`src/rtl/seq_div_pkg.sv`:
```
// seq_div_pkg: shared state encoding and default width for the sequential divider.
package seq_div_pkg;
    localparam int DEF_W = 4;
    typedef enum logic [1:0] {IDLE = 2'd0, CALC = 2'd1, DONE = 2'd2} state_e;
endpackage

```
`src/rtl/seq_div_step.sv`:
```
// seq_div_step: one restoring shift-subtract step of the divider.
module seq_div_step #(
    parameter int W = 4
) (
    input  logic [W:0]   rem_i,
    input  logic         bit_i,
    input  logic [W-1:0] div_i,
    output logic [W:0]   rem_o,
    output logic         q_o
);
    logic [W+1:0] sh;
    assign sh    = {rem_i, bit_i};
    assign q_o   = sh >= {2'b0, div_i};
    assign rem_o = (W+1)'(q_o ? sh - {2'b0, div_i} : sh);
endmodule

```
`src/rtl/seq_div.sv`:
```
// seq_div: sequential restoring divider with start/ack handshake.
// Define SEQ_DIV_ZERO_CHECK_EN to short-circuit divide-by-zero with err set.
module seq_div
    import seq_div_pkg::*;
#(
    parameter int W = DEF_W
) (
    input  logic           Clk,
    input  logic           Rst,
    input  logic           start,
    input  logic [2*W-1:0] a,
    input  logic [W-1:0]   b,
    output logic [2*W-1:0] quotient,
    output logic [W-1:0]   remainder,
    output logic           ack,
    output logic           busy,
    output logic           err
);
    localparam int CW = $clog2(2 * W + 1);

    state_e         state_q, state_d;
    logic [2*W-1:0] dvd_q, dvd_d, quo_q, quo_d;
    logic [W-1:0]   dvs_q, dvs_d;
    logic [W:0]     pr_q, pr_d, step_rem;
    logic [CW-1:0]  cnt_q, cnt_d;
    logic           err_q, err_d, step_q;

    seq_div_step #(.W(W)) u_step (
        .rem_i (pr_q),
        .bit_i (dvd_q[2*W-1]),
        .div_i (dvs_q),
        .rem_o (step_rem),
        .q_o   (step_q)
    );

    always_comb begin
        state_d = state_q;
        dvd_d   = dvd_q;
        dvs_d   = dvs_q;
        pr_d    = pr_q;
        quo_d   = quo_q;
        cnt_d   = cnt_q;
        err_d   = err_q;
        case (state_q)
            IDLE: if (start) begin
                dvd_d   = a;
                dvs_d   = b;
                pr_d    = '0;
                quo_d   = '0;
                cnt_d   = CW'(2 * W);
                err_d   = 1'b0;
                state_d = CALC;
`ifdef SEQ_DIV_ZERO_CHECK_EN
                if (b == '0) begin
                    quo_d   = '1;
                    err_d   = 1'b1;
                    state_d = DONE;
                end
`endif
            end
            CALC: begin
                dvd_d   = {dvd_q[2*W-2:0], 1'b0};
                pr_d    = step_rem;
                quo_d   = {quo_q[2*W-2:0], step_q};
                cnt_d   = cnt_q - CW'(1);
                state_d = (cnt_q == CW'(1)) ? DONE : CALC;
            end
            DONE: if (!start) begin
                state_d = IDLE;
                err_d   = 1'b0;
            end
            default: state_d = IDLE;
        endcase
    end

    always_ff @(posedge Clk or posedge Rst) begin
        if (Rst) begin
            state_q <= IDLE;
            dvd_q   <= '0;
            dvs_q   <= '0;
            pr_q    <= '0;
            quo_q   <= '0;
            cnt_q   <= '0;
            err_q   <= 1'b0;
        end else begin
            state_q <= state_d;
            dvd_q   <= dvd_d;
            dvs_q   <= dvs_d;
            pr_q    <= pr_d;
            quo_q   <= quo_d;
            cnt_q   <= cnt_d;
            err_q   <= err_d;
        end
    end

    assign quotient  = quo_q;
    assign remainder = pr_q[W-1:0];
    assign ack       = state_q == DONE;
    assign busy      = state_q == CALC;
    assign err       = err_q;
endmodule

```
`config.mk`:
```
export PLATFORM = asap7
export DESIGN_NAME = seq_div
export DESIGN_NICKNAME = d
export VERILOG_FILES = /design/src/rtl/seq_div_pkg.sv /design/src/rtl/seq_div_step.sv /design/src/rtl/seq_div.sv
export SDC_FILE = /design/constraint.sdc
export NUM_CORES = 1
export LEC_CHECK = 0
export BUFFER_PORTS_ARGS = -buffer_cell BUFx2_ASAP7_75t_R
export CAP_MARGIN = 20
export CELL_PAD_IN_SITES_DETAIL_PLACEMENT = 1
export CELL_PAD_IN_SITES_GLOBAL_PLACEMENT = 2
export CORE_ASPECT_RATIO = 1.4
export CORE_MARGIN = 1.2
export CORE_UTILIZATION = 38
export CORNER = TC
export DETAILED_ROUTE_END_ITERATION = 10
export PLACE_DENSITY_LB_ADDON = 0.1
export RECOVER_POWER = 50
export SYNTH_ARGS = -nofsm -noshare
export SYNTH_HDL_FRONTEND = slang
export SYNTH_SLANG_ARGS = --single-unit
```
`constraint.sdc`:
```
# times in ps, capacitances in fF
create_clock -name Clk -period 302 [get_ports Clk]
set_clock_uncertainty 15 [all_clocks]
set_input_delay 0 -clock Clk [delete_from_list [all_inputs] [get_ports Clk]]
set_output_delay 0 -clock Clk [all_outputs]
set_load 0.5 [all_outputs]
```
# After elaboration in Yosys (flattened, before gate mapping)
# Index checks and enable logic that the tools add are counted.
[op_classes]
n_reduce_logical = 7
magnitude_cmp = 1
n_addsub = 2
mux = 16
n_eq_ne = 5
[op_table]
columns = ["cell", "n"]
rows = [
  ["8-bit case mux with 2 select lines", 2],
  ["8-bit two-way mux", 2],
  ["5-bit two-way mux", 2],
  ["5-bit case mux with 2 select lines", 1],
  ["4-bit case mux with 2 select lines", 1],
  ["6-bit by 4-bit >= comparator with 1-bit output", 1],
  ["2-bit two-way mux", 3],
  ["2-bit case mux with 3 select lines", 1],
  ["2-bit AND reduction", 3],
  ["5-bit by 4-bit subtractor with 5-bit output", 1],
  ["4-bit by 1-bit equality test with 1-bit output, second input constant", 1],
  ["4-bit two-way mux", 1],
  ["2-bit != test, second input constant", 2],
  ["2-bit nonzero test", 2],
  ["4-bit by 1-bit subtractor with 4-bit output, second input constant", 1],
  ["3-bit AND reduction", 1],
  ["2-bit by 1-bit equality test with 1-bit output, second input constant", 1],
  ["2-bit equality test, second input constant", 1],
  ["2-bit logical NOT", 1],
  ["1-bit two-way mux", 2],
  ["1-bit case mux with 2 select lines", 1],
]
[totals]
out_inout_bits = 15
register_bits = 32
word_cells = 38

# Longest topological paths before layout
# Gate-level depths: netlist (run 1).
[logic_depth]
depth_word = 3
ltp_mapped = 7
ltp_nobuf = 7

# By module
# From an unflattened synthesis (run 1), not the netlist that was laid out.
[hier_totals]
hier_cells = 178
area_unflattened_um2 = 24.801
[by_module_without_submodules]
columns = ["module", "cells_per_inst", "area_each_um2", "n_inst"]
rows = [
  ["seq_div", 141, 21.054, 1],
  ["seq_div_step", 37, 3.747, 1],
]

# Worst setup path after synthesis (run 1)
# Ideal clock, no wire load.
[synth_path]
path_kind = "register to register"
startpoint = "register dvd_q[7]"
endpoint = "register pr_q[3]"
stages_incl_launch_ff = 8
synth_period_minus_slack_ps = 283.1
setup_time_ps = 8.7
setup_slack_ps = 18.9
arrival_time_ps = 259.4
cell_sequence = "DFFASRHQNx1 > BUFx2 > AND2x2 > FAx1 > AOI21x1 > OA21x2 > AO32x1 > OR3x1"
[synth_via]
elab_chain_cells = 3
elab_cells_between_ends = 4
classes_between = "add/sub: 1; order compare: 1; mux: 2"
[synth_lines]
columns = ["element", "line", "source"]
rows = [
  ["start, declared", "seq_div.sv:22", "logic [2*W-1:0] dvd_q, dvd_d, quo_q, quo_d;"],
  ["start signal, assigned", "seq_div.sv:87", "dvd_q <= dvd_d;"],
  ["5-bit by 4-bit subtractor with 5-bit output / 6-bit by 4-bit >= comparator with 1-bit output (equally long branches)", "seq_div_step.sv:14, seq_div_step.sv:13", ""],
  ["5-bit two-way mux (*)", "seq_div_step.sv:14", "assign rem_o = (W+1)'(q_o ? sh - {2'b0, div_i} : sh);"],
  ["5-bit case mux with 2 select lines (*)", "seq_div.sv:44", "case (state_q)"],
  ["end signal, assigned", "seq_div.sv:89", "pr_q <= pr_d;"],
  ["end, declared", "seq_div.sv:24", "logic [W:0] pr_q, pr_d, step_rem;"],
]
# Every way passes the cells marked *; elsewhere a longest branch is shown, timed or not.
# A chain may end at the register's enable or synchronous reset.

# Final worst setup path (run 1)
[layout_path]
startpoint = "register dvs_q[0]"
endpoint = "register pr_q[3]"
[layout_via]
elab_chain_cells = 3
elab_cells_between_ends = 4
classes_between = "add/sub: 1; order compare: 1; mux: 2"
[layout_lines]
columns = ["element", "line", "source"]
rows = [
  ["start, declared", "seq_div.sv:23", "logic [W-1:0] dvs_q, dvs_d;"],
  ["start signal, assigned", "seq_div.sv:88", "dvs_q <= dvs_d;"],
  ["5-bit by 4-bit subtractor with 5-bit output / 6-bit by 4-bit >= comparator with 1-bit output (equally long branches)", "seq_div_step.sv:14, seq_div_step.sv:13", ""],
  ["5-bit two-way mux (*)", "seq_div_step.sv:14", ""],
  ["5-bit case mux with 2 select lines (*)", "seq_div.sv:44", ""],
]
# Marks and branches as above.

==> run metrics, run 1 <==
Setup WS pre-CTS=17.87 ps; CTS tree=done; max-capacitance violation count=0; setup bufs post-CTS=0; clk slew on worst S/H paths=32 ps; R2R Setup Slk=14 ps; Yosys top cell by area=DFFASRHQNx1; WP data required=334 ps; fin area=33.50 um^2; R2R depth=7; post-synthesis register bit count=31; DRT Pass-1 Iters=3; HPWL after detailed placement=411.3 um; Chip Width=9.255 um; row cnt=34; ANT nets after route=0; Pwr Total=751.0 uW; Mapped Area=25.01 um^2; register area share after synthesis=47.00%; most frequent cells in the layout=BUFx2, DFFASRHQNx1, TIEHIx1; share of post-route cells with drive strength above 1=40.89%; top_reg_cell synth=DFFASRHQNx1; dpl cells=288; post-synth top area share=47.00%; die footprint=111.0 um^2; Hold Slack=2.067 ps; Setup TNS=0 ps; Syn. warnings=1; Synth Instances=169; Routed WL per cell=1.697 um; htree depth=2; relative slew slack=73.99%; final worst slack=14.08 ps; Max clock buf depth=2; Avg Inst Size Synth=0.1480 um^2; fillers=466; CTS root buf=BUFx2; Unique masters post-synth=31; Setup violations, final=0; Crit path arrival time=320 ps; switching share of power=39.52%; max frequency=3473 MHz; Pleak=21.58 nW; area grow syn2layout=33.99%; largest net degree at the start of global routing=19; grt total ovfl=0; fin crit period=287.9 ps; final-stage net count=284; CTS sink count=31; final worst path period share=95.34%; vias in the first global route=2043; core area=62.46 um^2; worst-path maximum fanout=5; Setup crit start kind=flop; DR vias=1973; Clk network pwr share=11.6%; Pins Over Slew Limit=0; multi-input logic area=10.66 um^2; worst-skew pair later-pin latency=51 ps; Hold Crit Class=primary input to flop; maximum VDD drop=3783 uV; Worst-Margin Slew=83.24 ps; final wirelength=572 um; top post-synthesis cells by area=DFFASRHQNx1, AO21x1, AO32x1; die height=12.00 um; Pint=454.1 uW; status=completed; Final Core Density=53.64%; global placement routability congestion=0.5218; IO Port Bufs=28; Initial Utilization=40.03%; DR DRC count=0; final hold vios=0; RSZ-0062 raised after global routing=false; I/O pin count=30; net switching power=296.8 uW; CTS Buf Count=5; Setup CP Type=flop to flop; Pwr Density=22410 mW/mm^2; global-route wire length before repair=935 um; Logic pwr share=55.4%; Antenna diodes=0; placed inst area=29.71 um^2; post-route insts no fill=337; sequential power share=33.0%; drt via density=5.855; Async S/R FF share, synth=100.0%; commonest non-fill, non-tap cell in the layout=BUFx2; Worst Hold Depth=5; GRT Util Overall=6.467%; Sequential Area=11.75 um^2; crit end category=flop; initial drt markers=19
synthesized netlist by cell type, drive strengths merged, types with 2 or more instances:
library cell	n
AND2	2
AND3	4
AND4	3
AO21	19
AO22	3
AO32	14
AOI21	4
BUF	14
DFFASRHQN	31
INV	24
NAND2	6
NOR2	8
OA21	9
OA211	4
OAI21	5
OAI22	6
OR3	5
XNOR2	2
critical path: stages (launching register included):
cell and delay [ps]:
DFFASRHQNx1 65, INVx1 16, AND2x2 25, FAx1 33, AOI21x1 29, OA21x2 37, AO32x1 34, OR3x1 29
layer usage:
metal	global-route usage (%)	wire (um)	vias up
M7	0	0	-
M6	0	0	0
M5	2.271	21	0
M4	1.881	31	21
M3	15.58	332	77
M2	11.24	187	1121
M1	-	-	754
logic make-up after synthesis:
group	Yosys count	share of synthesized area [%]
DFF	31	47.00
other	2	0.3499
adders and majority gates	1	0.8163
AOI/OAI and AO/OA	66	29.68
and+or+nand+nor	28	10.20
buffers and inverters	38	10.03
xor gates and xnor gates	3	1.924
power by group through the flow:
stage	registers [mW]	logic, mW	clock network [mW]
2_1_floorplan	0.244	0.342	0
5_1_grt	0.251	0.438	0.0921
3_3_place_gp	0.250	0.389	0
4_1_cts	0.248	0.417	0.0881
3_5_place_dp	0.252	0.396	0
6_report	0.248	0.416	0.0870
flip-flops by register name (all words and copies together) (netlist names):
signal	count
dvd_q	8
quotient	8
pr_q	5
cnt_q	4
dvs_q	4
state_q	2
layout make-up:
class	count	share of cell area, %
flip-flops and latches	31	35.07
multi-input cells	98	31.81
repair buffers	76	16.80
well taps	68	5.918
tie cells	32	4.178
inverters	24	3.786
clock buffers	7	2.219
clock inverters	1	0.2176
path summary, 6_finish.rpt:
check,startpoint,endpoint
setup / recovery,dvs_q[0]$_DFFE_PP0P_,pr_q[3]$_DFFE_PP0P_
hold / removal,a[0],dvd_q[0]$_DFFE_PP0P_
setup reg to reg,dvs_q[0]$_DFFE_PP0P_,pr_q[3]$_DFFE_PP0P_
hold reg to reg,quotient[7]$_DFFE_PP0P_,quotient[7]$_DFFE_PP0P_
max in group asynchronous,Rst,cnt_q[2]$_DFFE_PP0P_
min in group asynchronous,Rst,quotient[4]$_DFFE_PP0P_
timing repair:
action	4_1_cts	5_1_grt
hold endpoints to repair	27	2
resized for setup	0	0
hold buffers	39	2
No activity file was read; power rests on OpenSTA's default activity.
==> run 2: changes to the inputs <==
GPL_TIMING_DRIVEN = 0   (was default)
==> run 2 against run 1 <==
  * Flip-flop and latch count unchanged
  * Die area unchanged
  * Register-to-register slack barely moved
  * Utilization increased by 1.8 points
  * Largest power group unchanged
  * Cell area increased by 3.3%
  * Global-route usage rose by 0.070 points
  * Combinational power is 7.0% higher
==> run metrics, run 2 (synthesis results as in run 1) <==
dpl cells=295 (+2.4%); DR DRC count=0 (unchanged); Pleak=23.13 nW (+7.2%); area grow syn2layout=38.37%; maximum VDD drop=4034 uV (+6.6%); relative slew slack=16.53% (-57 points); status=completed; share of post-route cells with drive strength above 1=43.42% (+2.5 points); Buf/Inv on CP=1 (unchanged); final wirelength=564 um (-1.4%); RSZ-0062 raised after global routing=false; max-capacitance violation count=0 (unchanged); crit end category=flop; clk slew on worst S/H paths=31 ps (about the same); Setup TNS=0 ps (unchanged); IO Port Bufs=28 (unchanged); final-stage net count=296 (+4.2%); worst-path maximum fanout=5 (unchanged); Hold Slack=3.403 ps (+1.336 ps); DRT Pass-1 Iters=2 (-1); largest net degree at the start of global routing=32 (+13); max frequency=3465 MHz (-0.25%); final worst path period share=95.57% (+0.23 points); global placement routability congestion=0.5235 (+0.33%); final hold vios=0 (unchanged); DR vias=1939 (-1.7%); Setup crit start kind=flop; die height=12.00 um (unchanged); Max clock buf depth=2 (unchanged); switching share of power=38.68% (-0.84 points); Setup CP Type=flop to flop; sequential power share=31.7% (-1.3 points); CTS sink count=31 (unchanged); Initial Utilization=40.03% (unchanged); WP data required=333 ps (about the same); drt via density=5.556 (-5.1%); Largest stage delay, worst path=68 ps (+3 ps); Hold Crit Class=primary input to flop; CP Cell Sequence=INVx1 > AND2x2 > FAx1 > AOI21x1 > OA21x2 > OR3x1 > AO32x1; I/O pin count=30 (unchanged); CTS root buf=BUFx2; vias in the first global route=2090 (+2.3%); Critical-path top delay cell=DFFASRHQNx1; post-route insts no fill=349 (+3.6%); Crit path arrival time=320 ps (about the same); net switching power=299.7 uW (+0.96%); Setup violations, final=0 (unchanged); Clk network pwr share=10.8% (-0.8 points); HPWL after detailed placement=409.8 um (-0.36%); row cnt=34 (unchanged); Chip Width=9.255 um (unchanged); Antenna diodes=0 (unchanged); Worst-Margin Slew=267.1 ps (+183.9 ps); fillers=473 (+1.5%); commonest non-fill, non-tap cell in the layout=BUFx2; Final Core Density=55.39% (+1.8 points); CTS tree=done; Routed WL per cell=1.616 um (-4.8%); fin crit period=288.6 ps (+0.7095 ps); Pwr Density=22390 mW/mm^2 (-0.11%); CTS Buf Count=5 (unchanged); worst-skew pair later-pin latency=51 ps (about the same); Crit path max-delay family=compound AO/OA/AOI/OAI gates; global-route wire length before repair=947 um (+1.3%); grt total ovfl=0 (unchanged); die footprint=111.0 um^2 (unchanged); htree depth=2 (unchanged); Logic pwr share=57.4% (+2.0 points); Pint=475.0 uW (+4.6%); most frequent cells in the layout=BUFx2, DFFASRHQNx1, TIEHIx1; initial drt markers=17 (-2); GRT Util Overall=6.538% (+0.070 points); core area=62.46 um^2 (unchanged); Pins Over Slew Limit=0 (unchanged); ANT nets after route=0 (unchanged)
run 2: path summary, 6_finish.rpt:
check,startpoint,to,slack [ps],cells after the start
hold reg to reg,quotient[7]$_DFFE_PP0P_,quotient[7]$_DFFE_PP0P_,51,2
max in group asynchronous,Rst,pr_q[0]$_DFFE_PP0P_,211,3
hold / removal,a[4],dvd_q[4]$_DFFE_PP0P_,3,5
setup reg to reg,dvs_q[0]$_DFFE_PP0P_,pr_q[0]$_DFFE_PP0P_,13,7
min in group asynchronous,Rst,dvd_q[5]$_DFFE_PP0P_,15,3
setup / recovery,dvs_q[0]$_DFFE_PP0P_,pr_q[0]$_DFFE_PP0P_,13,7
run 2: per-stage QoR:
| step | worst slack [ps] | power, mW | instance area (um^2) |
|---|---|---|---|
| after floorplan | 18.89 | 0.5855 | 26.32 |
| after global placement | 6.475 | 0.6496 | 30.34 |
| after detailed placement | 5.068 | 0.6604 | 30.34 |
| after CTS | 3.031 | 0.7675 | 33.93 |
| after global routing | 1.379 | 0.8118 | 34.60 |
| final | 13.37 | 0.7746 | 34.60 |
run 2: power groups by stage:
stage               clock network [mW]  logic (mW)  registers, mW
CTS                             0.0855       0.435          0.247
global placement                     0       0.401          0.249
detailed placement                   0       0.410          0.251
global route                    0.0905       0.472          0.250
finish                          0.0839       0.445          0.246
floorplan                            0       0.342          0.244
run 2: area by class of cell:
class	instances	area, um^2	share of cell area [%]
sequential	31	11.75	33.97
multi-input combinational	98	10.66	30.80
timing repair buffer	74	5.482	15.84
tap	68	1.983	5.731
tie	32	1.400	4.046
inverter	24	1.268	3.666
buffer	14	1.254	3.624
clock buffer	7	0.7144	2.065
clock inverter	1	0.08748	0.2528
run 2: what timing repair did:
item | 4_1_cts | 5_1_grt
setup buffers | 1 | 5
hold endpoints to repair | 20 | 3
gates cloned | 0 | 0
resized for setup | 0 | 1
endpoints found under the setup margin | 1 | 3
hold buffers | 37 | 3
pin swaps | 0 | 3
run 2: layer usage:
layer / part of all wire, % / GRT usage [%] / wire [um]
M2: 35 / 12.14 / 196
M3: 56 / 15.23 / 318
M4: 5.1 / 1.881 / 29
M5: 3.4 / 2.161 / 19
M6: 0 / 0 / 0
M7: 0 / 0 / 0
run 2: tightest hold or removal path, delay by kind of cell:
kind                   cells  cell delay (ps)
AO/OA/AOI/OAI              2               39
buffers and inverters      3               50
==> run 3: changes to the inputs <==
PLACE_DENSITY = 0.85   (was default)
PLACE_DENSITY_LB_ADDON = default   (was 0.1)
==> run 3 against run 2 <==
  * Cell count shrank 2.6%
  * Flip-flop and latch count stayed put
  * Combinational power decreased by 4%
  * Setup slack worse by 0.24 ps
  * Cell area fell by 2.1%
  * Die area stayed put
==> run metrics, run 3 (synthesis results as in run 1) <==
status=completed; R2R depth=7 (unchanged); global placement routability congestion=0.5024 (-4.0%); relative slew slack=18.92% (+2.4 points); hold path startpoint=b[2]; CP startpoint=dvd_q[7]$_DFFE_PP0P_; largest net degree at the start of global routing=32 (unchanged); M3 Wirelength=290 um (-8.8%); Setup TNS=0 ps (unchanged); CTS tree=done; htree depth=2 (unchanged); CTS root buf=BUFx2; final worst path period share=95.65% (about the same); share of post-route cells with drive strength above 1=41.54% (-1.9 points); initial drt markers=34 (+17); final wirelength=535 um (-5.1%); RSZ-0062 raised after global routing=false; fin crit period=288.9 ps (+0.2364 ps); Critical Path Sink=pr_q[3]$_DFFE_PP0P_; grt total ovfl=0 (unchanged); Routed WL per cell=1.574 um (-2.6%); CP Cell Sequence=BUFx3 > AND2x2 > FAx1 > AOI21x1 > OA21x2 > AO32x1 > OR3x1; drt via density=5.691 (+2.4%); Setup CP Type=flop to flop; Final Core Density=54.25% (-1.1 points); GRT Util Overall=6.235% (-0.30 points); HPWL after detailed placement=382.6 um (-6.6%); final hold vios=0 (unchanged); die height=12.00 um (unchanged); Max clock buf depth=2 (unchanged); M4 wire length=25 um (-14%); fillers=479 (+1.3%); Antenna diodes=0 (unchanged); Largest stage delay, worst path=60 ps (-8 ps); WP data required=334 ps (about the same); ANT nets after route=0 (unchanged); Crit path arrival time=321 ps (about the same); max-capacitance violation count=0 (unchanged); Pwr Density=22380 mW/mm^2 (about the same); row cnt=34 (unchanged); Chip Width=9.255 um (unchanged); CTS sink count=31 (unchanged); crit end category=flop; IO Port Bufs=28 (unchanged); DR top layer=M5; Setup crit start kind=flop; clk slew on worst S/H paths=31 ps (about the same); CTS Buf Count=5 (unchanged); Hold Crit Class=primary input to flop; worst-path maximum fanout=6 (+1); Pins Over Slew Limit=0 (unchanged); DRT Pass-1 Iters=2 (unchanged); R2R Setup Slk=13 ps (about the same); Initial Utilization=40.03% (unchanged); I/O pin count=30 (unchanged); DR DRC count=0 (unchanged); global-route wire length before repair=913 um (-3.6%); die footprint=111.0 um^2 (unchanged); Setup violations, final=0 (unchanged); r2r endpoint=pr_q[3]$_DFFE_PP0P_; core area=62.46 um^2 (unchanged); worst-skew pair later-pin latency=51 ps (about the same); commonest non-fill, non-tap cell in the layout=BUFx2; most frequent cells in the layout=BUFx2, DFFASRHQNx1, TIEHIx1; wl on M2=198 um (+1.0%); final-stage net count=287 (-3.0%); Pleak=22.24 nW (-3.9%); RR Startpoint=dvd_q[7]$_DFFE_PP0P_; Critical-path top delay cell=DFFASRHQNx1; Worst-Margin Slew=259.4 ps (-7.656 ps); max frequency=3462 MHz (about the same); area grow syn2layout=35.51%; DR vias=1935 (-0.21%); vias in the first global route=1950 (-6.7%); maximum VDD drop=4127 uV (+2.3%)
## run 3: cell types whose count changed in the layout (fill, tap and decap cells not counted), sizes merged
cell and change:
BUF -9
## run 3: how the worst min path moves through the flow
stage          cells past startpoint                endpoint
3_3_place_gp                       2    dvs_q[2]$_DFFE_PP0P_
4_1_cts                            4  state_q[1]$_DFFE_PP0P_
3_5_place_dp                       2    dvs_q[0]$_DFFE_PP0P_
6_report                           5    dvs_q[2]$_DFFE_PP0P_
5_1_grt                            5    dvs_q[2]$_DFFE_PP0P_
2_1_floorplan                      1    dvs_q[1]$_DFFE_PP0P_
## run 3: critical path: cells and delay by family, from the launching register on
kind | cells | cell delay, ps
buf+inv | 1 | 28
compound gates | 3 | 98
simple gates | 2 | 53
flops | 1 | 60
fa+ha+maj | 1 | 30
## run 3: through the flow
stage	total power [mW]	setup WS [ps]	instances	hold WS, ps	area (um^2)
after floorplan	0.5855	18.89	199	-4.327	26.32
after global placement	0.6522	7.428	295	12.24	30.34
after detailed placement	0.6570	6.460	295	12.48	30.34
after CTS	0.7582	1.269	336	0.2871	33.56
after global routing	0.7932	3.504	340	0.2091	33.88
final	0.7583	13.13	340	1.992	33.88
## run 3: timing repair
action	CTS	global route
endpoints found under the hold margin	22	3
endpoints found under the setup margin	0	3
setup buffers	0	1
resized for setup	0	1
hold buffers	33	3
## run 3: area by class of cell
| class | instances | area [um^2] | area share [%] |
|---|---|---|---|
| clock buffers | 7 | 0.7436 | 2.194 |
| well taps | 68 | 1.983 | 5.852 |
| plain buffers | 14 | 1.254 | 3.701 |
| multi-input cells | 98 | 10.66 | 31.45 |
| repair buffers | 65 | 4.753 | 14.03 |
| inverters | 24 | 1.268 | 3.744 |
| clock inverters | 1 | 0.07290 | 0.2151 |
| tie cells | 32 | 1.400 | 4.131 |
| flip-flops and latches | 31 | 11.75 | 34.68 |
## run 3: metal layers
layer	vias to the layer above	global-route usage, %
M7	-	0
M5	0	1.978
M4	22	2.061
M3	60	13.77
M1	760	-
M6	0	0
M2	1093	12.33
## run 3: where the power goes
group          switching [mW]  total, mW  leakage [nW]  internal [mW]
logic                   0.200      0.427          16.0          0.226
registers              0.0492      0.246          5.26          0.197
clock network          0.0429     0.0860         0.964         0.0430
